## config.mk

```make
export PLATFORM = ihp-sg13g2
export DESIGN_NAME = decoder_scan
export DESIGN_NICKNAME = d
export VERILOG_FILES = /design/src/rtl/decoder_pkg.sv /design/src/rtl/decoder_scan_onehot_dec.sv /design/src/rtl/decoder_scan.sv
export SDC_FILE = /design/constraint.sdc
export NUM_CORES = 1
export LEC_CHECK = 0
export BUFFER_PORTS_ARGS = -buffer_cell sg13g2_buf_4
export CAP_MARGIN = 10
export CELL_PAD_IN_SITES_DETAIL_PLACEMENT = 1
export CELL_PAD_IN_SITES_GLOBAL_PLACEMENT = 1
export CORE_AREA = 24 24 87 90
export CTS_BUF_LIST = sg13g2_buf_4
export CTS_CLUSTER_DIAMETER = 200
export DETAILED_ROUTE_END_ITERATION = 12
export DIE_AREA = 0 0 111 114
export GPL_TIMING_DRIVEN = 0
export PLACE_DENSITY_LB_ADDON = 0.15
export SLEW_MARGIN = 20
export SYNTH_ARGS = -nofsm -noshare
export SYNTH_HDL_FRONTEND = slang
export SYNTH_HIERARCHICAL = 1
export SYNTH_SLANG_ARGS = --single-unit
```

## constraint.sdc

```tcl
create_clock -name clk -period 2.6 [get_ports clk]
set_clock_uncertainty 0.2 [all_clocks]
set_input_delay 0 -clock clk [delete_from_list [all_inputs] [get_ports clk]]
set_output_delay 0 -clock clk [all_outputs]
set_load 0.05 [all_outputs]
```

## src/rtl/decoder_pkg.sv

```systemverilog
// Shared constants for the decoder_scan slice: FSM state encoding and request modes.
package decoder_pkg;

   typedef enum logic [1:0] {
      ST_IDLE = 2'd0,
      ST_HOLD = 2'd1,
      ST_SCAN = 2'd2
   } state_e;

   localparam logic MODE_DIRECT = 1'b0;
   localparam logic MODE_SCAN   = 1'b1;

endpackage : decoder_pkg

```

## src/rtl/decoder_scan_onehot_dec.sv

```systemverilog
// Combinational N-to-2^N one-hot decoder with enable, built recursively from 2-to-4 stages.
module onehot_dec #(
   parameter int N = 3
) (
   input  logic [N-1:0]      sel,
   input  logic              en,
   output logic [2**N-1:0]   d
);

   generate
      if (N == 1) begin : g_leaf1
         assign d = {en & sel[0], en & ~sel[0]};
      end else if (N == 2) begin : g_leaf2
         assign d = {en &  sel[1] &  sel[0],
                     en &  sel[1] & ~sel[0],
                     en & ~sel[1] &  sel[0],
                     en & ~sel[1] & ~sel[0]};
      end else begin : g_tree
         logic [3:0]            lo_s;
         logic [2**(N-2)-1:0]   hi_s;

         // Low pair is always decoded; the enable gates only the upper tree.
         onehot_dec #(.N(2)) u_lo (
            .sel (sel[1:0]),
            .en  (1'b1),
            .d   (lo_s)
         );

         onehot_dec #(.N(N-2)) u_hi (
            .sel (sel[N-1:2]),
            .en  (en),
            .d   (hi_s)
         );

         for (genvar i = 0; i < 2**(N-2); i++) begin : g_cross
            assign d[i*4 +: 4] = lo_s & {4{hi_s[i]}};
         end
      end
   endgenerate

endmodule : onehot_dec

```

## src/rtl/decoder_scan.sv

```systemverilog
// Registered N-to-2^N decoder with valid/ready on both sides.
// Define DECODER_SCAN_EN to compile in the auto-scan mode (SCAN state, counters, live busy).
module decoder_scan #(
   parameter int N          = 3,
   parameter int ACTIVE_LOW = 0,
   parameter int SCAN_DWELL = 4
) (
   input  logic              clk,
   input  logic              rst,
   input  logic              in_valid,
   output logic              in_ready,
   input  logic [N-1:0]      sel,
   input  logic              en,
   input  logic              mode,
   output logic              out_valid,
   input  logic              out_ready,
   output logic [2**N-1:0]   d,
   output logic              busy
);
   import decoder_pkg::*;

   localparam int              W      = 2**N;
   localparam logic [W-1:0]    D_IDLE = (ACTIVE_LOW != 0) ? {W{1'b1}} : {W{1'b0}};

   state_e          state_r, state_nxt_s;
   logic [W-1:0]    d_r;
   logic [W-1:0]    dec_d_s;
   logic [N-1:0]    dec_sel_s;
   logic            dec_en_s;
   logic            load_d_s;
   logic            out_valid_r;
   logic            busy_r;
   logic            in_ready_s;
   logic            accept_s;
   logic            mode_eff_s;
   logic            scan_req_s;

`ifdef DECODER_SCAN_EN
   localparam int DW = $clog2(SCAN_DWELL + 1);

   logic [N-1:0]    pos_r, pos_nxt_s;
   logic [N-1:0]    beat_r, beat_nxt_s;
   logic [DW-1:0]   dwell_r, dwell_nxt_s;

   assign mode_eff_s = mode;
`else
   // Without the scan feature every request is forced to direct mode.
   assign mode_eff_s = mode & MODE_DIRECT;
`endif

   assign accept_s   = in_valid & in_ready_s;
   assign scan_req_s = en & (mode_eff_s == MODE_SCAN);

   // Upstream ready: combinational from state and out_ready, held low during reset.
   always_comb begin
      in_ready_s = 1'b0;
      case (state_r)
         ST_IDLE: in_ready_s = 1'b1;
         ST_HOLD: in_ready_s = out_ready;
         default: in_ready_s = 1'b0;
      endcase
      if (rst) begin
         in_ready_s = 1'b0;
      end else begin
         in_ready_s = in_ready_s;
      end
   end

   // Next-state, decoder input selection and counter updates.
   always_comb begin
      state_nxt_s = state_r;
      load_d_s    = 1'b0;
      dec_sel_s   = sel;
      dec_en_s    = en;
`ifdef DECODER_SCAN_EN
      pos_nxt_s   = pos_r;
      beat_nxt_s  = beat_r;
      dwell_nxt_s = dwell_r;
`endif
      case (state_r)
         ST_IDLE, ST_HOLD: begin
            if (accept_s) begin
               load_d_s    = 1'b1;
               state_nxt_s = scan_req_s ? ST_SCAN : ST_HOLD;
`ifdef DECODER_SCAN_EN
               if (scan_req_s) begin
                  pos_nxt_s   = sel;
                  beat_nxt_s  = {N{1'b1}};
                  dwell_nxt_s = DW'(SCAN_DWELL - 1);
               end else begin
                  pos_nxt_s   = pos_r;
               end
`endif
            end else if ((state_r == ST_HOLD) && out_ready) begin
               state_nxt_s = ST_IDLE;
            end else begin
               state_nxt_s = state_r;
            end
         end
`ifdef DECODER_SCAN_EN
         ST_SCAN: begin
            dec_sel_s = pos_r + N'(1);
            dec_en_s  = 1'b1;
            if (dwell_r != {DW{1'b0}}) begin
               dwell_nxt_s = dwell_r - DW'(1);
            end else if (!out_ready) begin
               dwell_nxt_s = dwell_r;
            end else if (beat_r != {N{1'b0}}) begin
               load_d_s    = 1'b1;
               pos_nxt_s   = pos_r + N'(1);
               beat_nxt_s  = beat_r - N'(1);
               dwell_nxt_s = DW'(SCAN_DWELL - 1);
            end else begin
               state_nxt_s = ST_IDLE;
            end
         end
`endif
         default: state_nxt_s = ST_IDLE;
      endcase
   end

   onehot_dec #(.N(N)) u_dec (
      .sel (dec_sel_s),
      .en  (dec_en_s),
      .d   (dec_d_s)
   );

   // State, output register and status flags.
   always_ff @(posedge clk) begin
      if (rst) begin
         state_r     <= ST_IDLE;
         d_r         <= D_IDLE;
         out_valid_r <= 1'b0;
         busy_r      <= 1'b0;
      end else begin
         state_r     <= state_nxt_s;
         if (load_d_s) begin
            d_r <= dec_d_s ^ D_IDLE;
         end else begin
            d_r <= d_r;
         end
         out_valid_r <= (state_nxt_s != ST_IDLE);
         busy_r      <= (state_nxt_s == ST_SCAN);
      end
   end

`ifdef DECODER_SCAN_EN
   // Scan position, remaining-beat and dwell counters.
   always_ff @(posedge clk) begin
      if (rst) begin
         pos_r   <= {N{1'b0}};
         beat_r  <= {N{1'b0}};
         dwell_r <= {DW{1'b0}};
      end else begin
         pos_r   <= pos_nxt_s;
         beat_r  <= beat_nxt_s;
         dwell_r <= dwell_nxt_s;
      end
   end
`endif

   assign in_ready  = in_ready_s;
   assign out_valid = out_valid_r;
   assign d         = d_r;
   assign busy      = busy_r;

endmodule : decoder_scan

```

* After elaboration in Yosys (flattened, before gate mapping)
Cells that the tools add are included.
** Word-level totals
- Output and inout port bits :: 11
- Logic and storage cells :: 29
- Register bits :: 12
- Input port bits :: 9
** Cells by class
- Bitwise operators :: 12
- Reduce and logical (&&, ||, !) cells :: 4
- Multiplexer cells :: 7
- Equality and inequality tests :: 2
** Operator list (number)
- bitwise AND 4 bit :: 2
- bitwise AND 1 bit :: 7
- 2-to-1 mux 2 bit :: 3
- 2-to-1 mux 1 bit :: 3
- NOT 1 bit :: 3
- equality test 2 x 1 -> 1 bit, second input constant :: 1
- equality test 2 bit, second input constant :: 1
- logical NOT 2 bit :: 1
- one-hot mux 1 bit (2 select lines) :: 1
- nonzero test 2 bit :: 1
- OR reduction 2 bit :: 1
- logical AND 1 bit :: 1

* Logic depth before layout (Yosys ltp)
Gate-level depths: netlist of the first run.
- Depth after elaboration :: 7
- Mapped depth :: 5
- Gate-level depth less buffers :: 5

* Hierarchy
Netlist of the first run, hierarchy kept.
** Modules (own cells, without submodules)
- decoder_scan :: area each 841.9 um^2, cells each 44, instances 1, sequential area each 440.9 um^2
- onehot_dec at u_dec :: area each 79.8 um^2, cells each 9, instances 1, sequential area each 0.0 um^2
- onehot_dec at u_dec.g_tree.u_lo :: area each 76.2 um^2, cells each 6, instances 1, sequential area each 0.0 um^2
- onehot_dec at u_dec.g_tree.u_hi :: area each 21.8 um^2, cells each 2, instances 1, sequential area each 0.0 um^2

* Worst setup path before layout of the first run
OpenSTA, ideal clock, no wires.
- Path kind :: register to register
- Start point :: reg, netlist name out_valid
- End point :: reg d_r[0] (netlist: d[0])
- Setup slack :: 1.578 ns
- Clock period less this slack :: 1.022 ns
- Setup time :: 0.118 ns
- Buffers on the path :: 1
- Required time :: 2.282 ns
- Arrival :: 0.704 ns
- Stages on the path, launching flop included :: 5
- Path through :: dfrbpq_1 nand2b_2 and2_1 buf_8 mux2_1
** RTL lines
- end signal, assigned :: line decoder_scan.sv:138 : d_r <= dec_d_s ^ D_IDLE;
- end signal, assigned :: line decoder_scan.sv:140 : d_r <= d_r;
- end, declared :: line decoder_scan.sv:26 : logic [W-1:0] d_r;

* Worst setup path in the final report of the first run
- Start point :: in rst
- End point :: reg out_valid_r (netlist: out_valid)
** Between the ends
- Word-level cells in the longest chain between the ends :: 5
** Ends and longest elaborated chain
- start, declared :: line decoder_scan.sv:9 : input logic rst,
- 2-to-1 mux 1 bit :: line decoder_scan.sv:62 : if (rst) begin
- bitwise AND 1 bit :: line decoder_scan.sv:51 : assign accept_s = in_valid & in_ready_s;
- 2-to-1 mux 2 bit :: line decoder_scan.sv:82 : if (accept_s) begin
- 2-to-1 mux 2 bit :: line decoder_scan.sv:80 : case (state_r)
- nonzero test 2 bit :: line decoder_scan.sv:142 : out_valid_r <= (state_nxt_s != ST_IDLE);
- end signal, assigned :: line decoder_scan.sv:142
- end, declared :: line decoder_scan.sv:31 : logic out_valid_r;
Parallel ways exist; a longest one is shown, timed or not.
A chain may end at the register's enable or synchronous reset.

==> results of run 1 <==
metrics by stage:
| stage | hold slack, ns | instances | utilization (%) | setup WS, ns |
|---|---|---|---|---|
| 2_1_floorplan | -0.0987 | 71 | - | 1.58 |
| 3_3_place_gp | -0.0261 | 87 | 34.8 | 1.71 |
| 3_5_place_dp | -0.0237 | 89 | 35.2 | 1.58 |
| 4_1_cts | 0.0164 | 96 | 37.8 | 1.14 |
| 5_1_grt | 0.0360 | 96 | 37.8 | 1.06 |
| 6_report | 0.0141 | 96 | 37.8 | 1.14 |
path summary, 6_finish.rpt:
path / endpoint / slack, ns / depth (start not counted) / startpoint
worst max register to register: out_valid$_SDFF_PP0_ / 1.57 / 3 / out_valid$_SDFF_PP0_
worst min-delay path: d[3]$_SDFFE_PP0P_ / 0.01 / 5 / sel[2]
worst max-delay path: out_valid$_SDFF_PP0_ / 1.14 / 7 / rst
worst min register to register: d[7]$_SDFFE_PP0P_ / 0.19 / 2 / d[7]$_SDFFE_PP0P_
flip-flops by register name, indices dropped and copies added, names as in the netlist:
name / cells
d: 8
out_valid: 1
cell families (layout without fill, tap and decap cells):
kind of cell | after synthesis | after routing | synth area share [%]
buffers and inverters | 7 | 32 | 7.12
flip-flops | 9 | 9 | 43.2
other | 3 | 13 | 2.14
multiplexers | 8 | 8 | 14.2
AND/OR/NAND/NOR | 33 | 33 | 32.4
AO/OA/AOI/OAI | 1 | 1 | 0.890
synthesized netlist by cell type:
library cell	n
nor2b_1	17
buf_8	1
inv_2	1
mux2_1	8
inv_4	1
nor3_2	2
tiehi	2
buf_1	1
buf_2	2
nor2b_2	1
dfrbpq_1	9
and3_1	2
nand2b_2	1
a21oi_1	1
tielo	1
inv_1	1
and2_1	10
layout make-up:
cell class | count | area [um2]
clock buffers | 3 | 43.5
inverters | 3 | 23.6
tie cells | 13 | 94.3
multi-input cells | 42 | 484
flip-flops and latches | 9 | 441
fillers | 281 | 2370
plain buffers | 4 | 49.0
repair buffers | 21 | 296
clock inverters | 1 | 5.44
report_power, final:
part	switching, W	internal (W)
sequential	0.000000710	0.000189
combinational	0.0000194	0.0000215
clock	0.0000325	0.0000434
routing by layer:
layer   vias to the layer above  part of all wire (%)  track usage (%)
Metal2                      184                    49             5.01
Metal1                      253                     -                -
Metal5                        -                     0                0
Metal3                        0                    51             4.18
Metal4                        0                     0                0
critical path: cells and delay by family:
family                 cells  cell delay (ns)
buffers and inverters      6             1.25
AOI/OAI and AO/OA          1             0.06
what timing repair did:
item,CTS,global route
hold buffers,3,0
hold endpoints to repair,2,0
endpoints found under the setup margin,0,0
==> out/summary.txt, run 1 <==
Vias per cell = 4.55
Number of global-route vias before repair = 514
Top post-synthesis cells by area = dfrbpq_1, nor2b_1, mux2_1
Crit Path Class = in2reg
Final Cycle Share = 56.0%
First-pass GRT wire length = 2970 um
# Taps = 0
Max_cap viols = 0
Num CTS Buffers = 3
Cells after Synth = 61
Crit path max-delay cell type = dlygate4sd3_1
Final wirelength = 1900 um
Drt wl/cell = 19.8 um
P&R area growth vs syn = 40.9%
Final Hold Vio Count = 0
Register area share after synthesis = 43.2%
Fin crit period = 1.46 ns
CP required = 2.45 ns
Slew Limit Fails = 0
Detail Route Antenna Nets = 0
Clk root buf = buf_4
First DRT Iteration DRCs = 20
Hpwl dp = 1620 um
Post-synthesis average cell area = 16.7 um2
Die Wd = 111 um
Finished Cell Area = 1440 um2
CTS Buffer Depth = 2
Wire length on Metal3 = 976 um
GRT overflow = 0
Routed wl Metal4 = 0 um
Routed length on Metal2 = 926 um
Largest net degree at the start of global routing = 9
Core ar. = 3800 um2
Die area = 12,700 um2
Initial core utilization = 26.8%
Post-synth top area share = 43.2%
I/O Pins = 20
IO buf count = 16
Initial antenna violation count = 0
Clk pin slew, worst setup/hold paths = 0.04 ns
CTS resizes = 0
Cell taking the most area after synthesis = dfrbpq_1
Share of layout cells above drive strength 1 = 29.2%
Inserted Diodes = 0
Placed inst area = 1340 um2
Max Fanout on Critical Path = 8
Nets@finish = 106
Clock Latency Late Sink = 0.17 ns
Leakage = 148 nW
Slew headroom = 93.8%
Gr usage total = 2.28%
CTS sink cnt = 9
Total number of vias = 437
Synthesized cell area = 1020 um2
Crit-path cells = dlygate4sd3_1 -> buf_2 -> buf_1 -> buf_2 -> buf_1 -> a21oi_1 -> dlygate4sd3_1
Syn. warnings = 6
P per Cell Area = 214 nW/um2
CP max stage delay = 0.38 ns
Die Ht = 114 um
CP startpoint kind = input pin
Most frequent cells in the layout = buf_4, nor2b_1, tiehi, and2_1, dfrbpq_1
WP data arrival = 1.31 ns
Gpl congestion = 0.483
Pins over their fanout limit = 0
TritonRoute pass-1 iters = 4
Rows = 16
CTS tree = built
RSZ-0062 raised after global routing = false
Slew @ Worst Pin = 0.156 ns
Post-CTS Setup Inserts = 0
Max IR drop VDD = 831 uV
#FFs+latches synth = 9
# DRC = 0
Fmax = 687 MHz
H-tree depth = 1
Setup tns final = 0 ns
Min-delay worst type = in2reg
Critical path endpoint category = flop
Library cells used by synthesis = 17
Most common cell after layout, fill and taps aside = buf_4
Status = finished clean
Final Power = 0.000307 W
Setup violators final = 0
No activity file was read; power rests on OpenSTA's default activity.
==> run 2, diff against run 1 <==
==> constraint.sdc (replaced) <==
create_clock -name clk -period 1.3 [get_ports clk]
set_clock_uncertainty 0.2 [all_clocks]
set_input_delay 0 -clock clk [delete_from_list [all_inputs] [get_ports clk]]
set_output_delay 0 -clock clk [all_outputs]
set_load 0.05 [all_outputs]
==> out/summary.txt, run 2 (synthesis results as in run 1) <==
Num CTS Buffers = 3 (unchanged)
Min-delay worst type = in2reg
Critical path endpoint category = flop
Core ar. = 3800 um2 (unchanged)
First-pass GRT wire length = 2940 um (-0.74%)
Final wirelength = 1900 um (-0.37%)
Total number of vias = 437 (unchanged)
Drt wl/cell = 19.7 um (-0.37%)
Slew Limit Fails = 0 (unchanged)
IO buf count = 16 (unchanged)
Multi-input gate area = 484 um2 (unchanged)
Vias per cell = 4.55 (unchanged)
CTS tree = built
Die Wd = 111 um (unchanged)
Clk pin slew, worst setup/hold paths = 0.04 ns (about the same)
Initial core utilization = 26.8% (unchanged)
Clock Latency Late Sink = 0.17 ns (about the same)
# DRC = 0 (unchanged)
Die Ht = 114 um (unchanged)
Slew @ Worst Pin = 0.156 ns (-0.000342 ns)
Crit Path Class = in2reg
Max Fanout on Critical Path = 8 (unchanged)
Setup tns final = 0 ns (unchanged)
P&R area growth vs syn = 40.9% (unchanged)
Most frequent cells in the layout = buf_4, nor2b_1, tiehi, and2_1, dfrbpq_1
Fmax = 925 MHz
First DRT Iteration DRCs = 20 (unchanged)
Register area = 441 um2 (unchanged)
Slew headroom = 93.8% (about the same)
Crit-path cells = buf_2 -> buf_1 -> buf_2 -> buf_1 -> a21oi_1 -> dlygate4sd3_1
Share of layout cells above drive strength 1 = 29.2% (unchanged)
GRT overflow = 0 (unchanged)
CP required = 1.15 ns (-1.30 ns)
Clk root buf = buf_4
Largest net degree at the start of global routing = 9 (unchanged)
Number of global-route vias before repair = 510 (-0.78%)
Pins over their fanout limit = 0 (unchanged)
WP data arrival = 0.93 ns (-0.38 ns)
Final Cycle Share = 83.2%
Setup violators final = 0 (unchanged)
Fillers = 282 (+0.36%)
Status = finished clean
RSZ-0062 raised after global routing = false
P per Cell Area = 426 nW/um2 (+100%)
Max_cap viols = 0 (unchanged)
Most common cell after layout, fill and taps aside = buf_4
CTS Buffer Depth = 2 (unchanged)
CP startpoint kind = input pin
Die area = 12,700 um2 (unchanged)
Final Hold Vio Count = 0 (unchanged)
Fin crit period = 1.08 ns
TritonRoute pass-1 iters = 4 (unchanged)
Max reg flops = 8 (unchanged)
Initial antenna violation count = 0 (unchanged)
Gr usage total = 2.26% (-0.016 points)
Hpwl dp = 1620 um (unchanged)
Final Util = 37.8% (unchanged)
CTS sink cnt = 9 (unchanged)
# Taps = 0 (unchanged)
Crit path max-delay cell type = dlygate4sd3_1
Leakage = 148 nW (unchanged)
CTS resizes = 0 (unchanged)
CP max stage delay = 0.38 ns (about the same)
Inserted Diodes = 0 (unchanged)
H-tree depth = 1 (unchanged)
Detail Route Antenna Nets = 0 (unchanged)
Rows = 16 (unchanged)
Max IR drop VDD = 1660 uV (+100%)
Nets@finish = 106 (unchanged)
Gpl congestion = 0.483 (unchanged)
I/O Pins = 20 (unchanged)
run 2: layout make-up:
type	count	share of cell area [%]
sequential	9	30.7
multi-input combinational	42	33.7
clock inverter	1	0.379
clock buffer	3	3.03
inverter	3	1.64
timing repair buffer	21	20.6
tie	13	6.57
buffer	4	3.41
run 2: final timing paths:
kind / end / slack [ns] / cells past startpoint / startpoint
max: out_valid$_SDFF_PP0_ / 0.22 / 6 / rst
min reg2reg: d[2]$_SDFFE_PP0P_ / 0.19 / 2 / d[2]$_SDFFE_PP0P_
min: d[3]$_SDFFE_PP0P_ / 0.01 / 5 / sel[2]
max reg2reg: out_valid$_SDFF_PP0_ / 0.27 / 3 / out_valid$_SDFF_PP0_
run 2: per-stage QoR:
stage | hold slack, ns | worst slack (ns) | total power (W) | instance area (um2) | std cells
after floorplan | -0.0987 | 0.278 | 0.000434 | 1090 | 71
after global placement | -0.0261 | 0.410 | 0.000459 | 1320 | 87
after detailed placement | -0.0237 | 0.278 | 0.000461 | 1340 | 89
after CTS | 0.0164 | 0.211 | 0.000619 | 1440 | 96
after global routing | 0.0360 | 0.151 | 0.000639 | 1440 | 96
final | 0.0147 | 0.219 | 0.000613 | 1440 | 96
run 2: routing by layer:
metal   global-route usage [%]  routed length, um
Metal2                    4.97                915
Metal3                    4.15                979
Metal5                       0                  0
Metal4                       0                  0
run 2: what timing repair did:
item | in CTS | in global routing
setup buffers | 0 | 0
setup endpoints to repair | 0 | 0
endpoints found under the hold margin | 2 | 0
hold buffers | 3 | 0
run 2: worst max-delay path, delay by kind of cell:
kind | cells | cell delay [ns]
compound gates | 1 | 0.06
buf+inv | 5 | 0.88
run 2: report_power, final:
| group | internal [W] | switching, W | total (W) |
|---|---|---|---|
| Clock | 0.0000869 | 0.0000643 | 0.000151 |
| Sequential | 0.000378 | 0.00000141 | 0.000380 |
| Combinational | 0.0000430 | 0.0000388 | 0.0000818 |
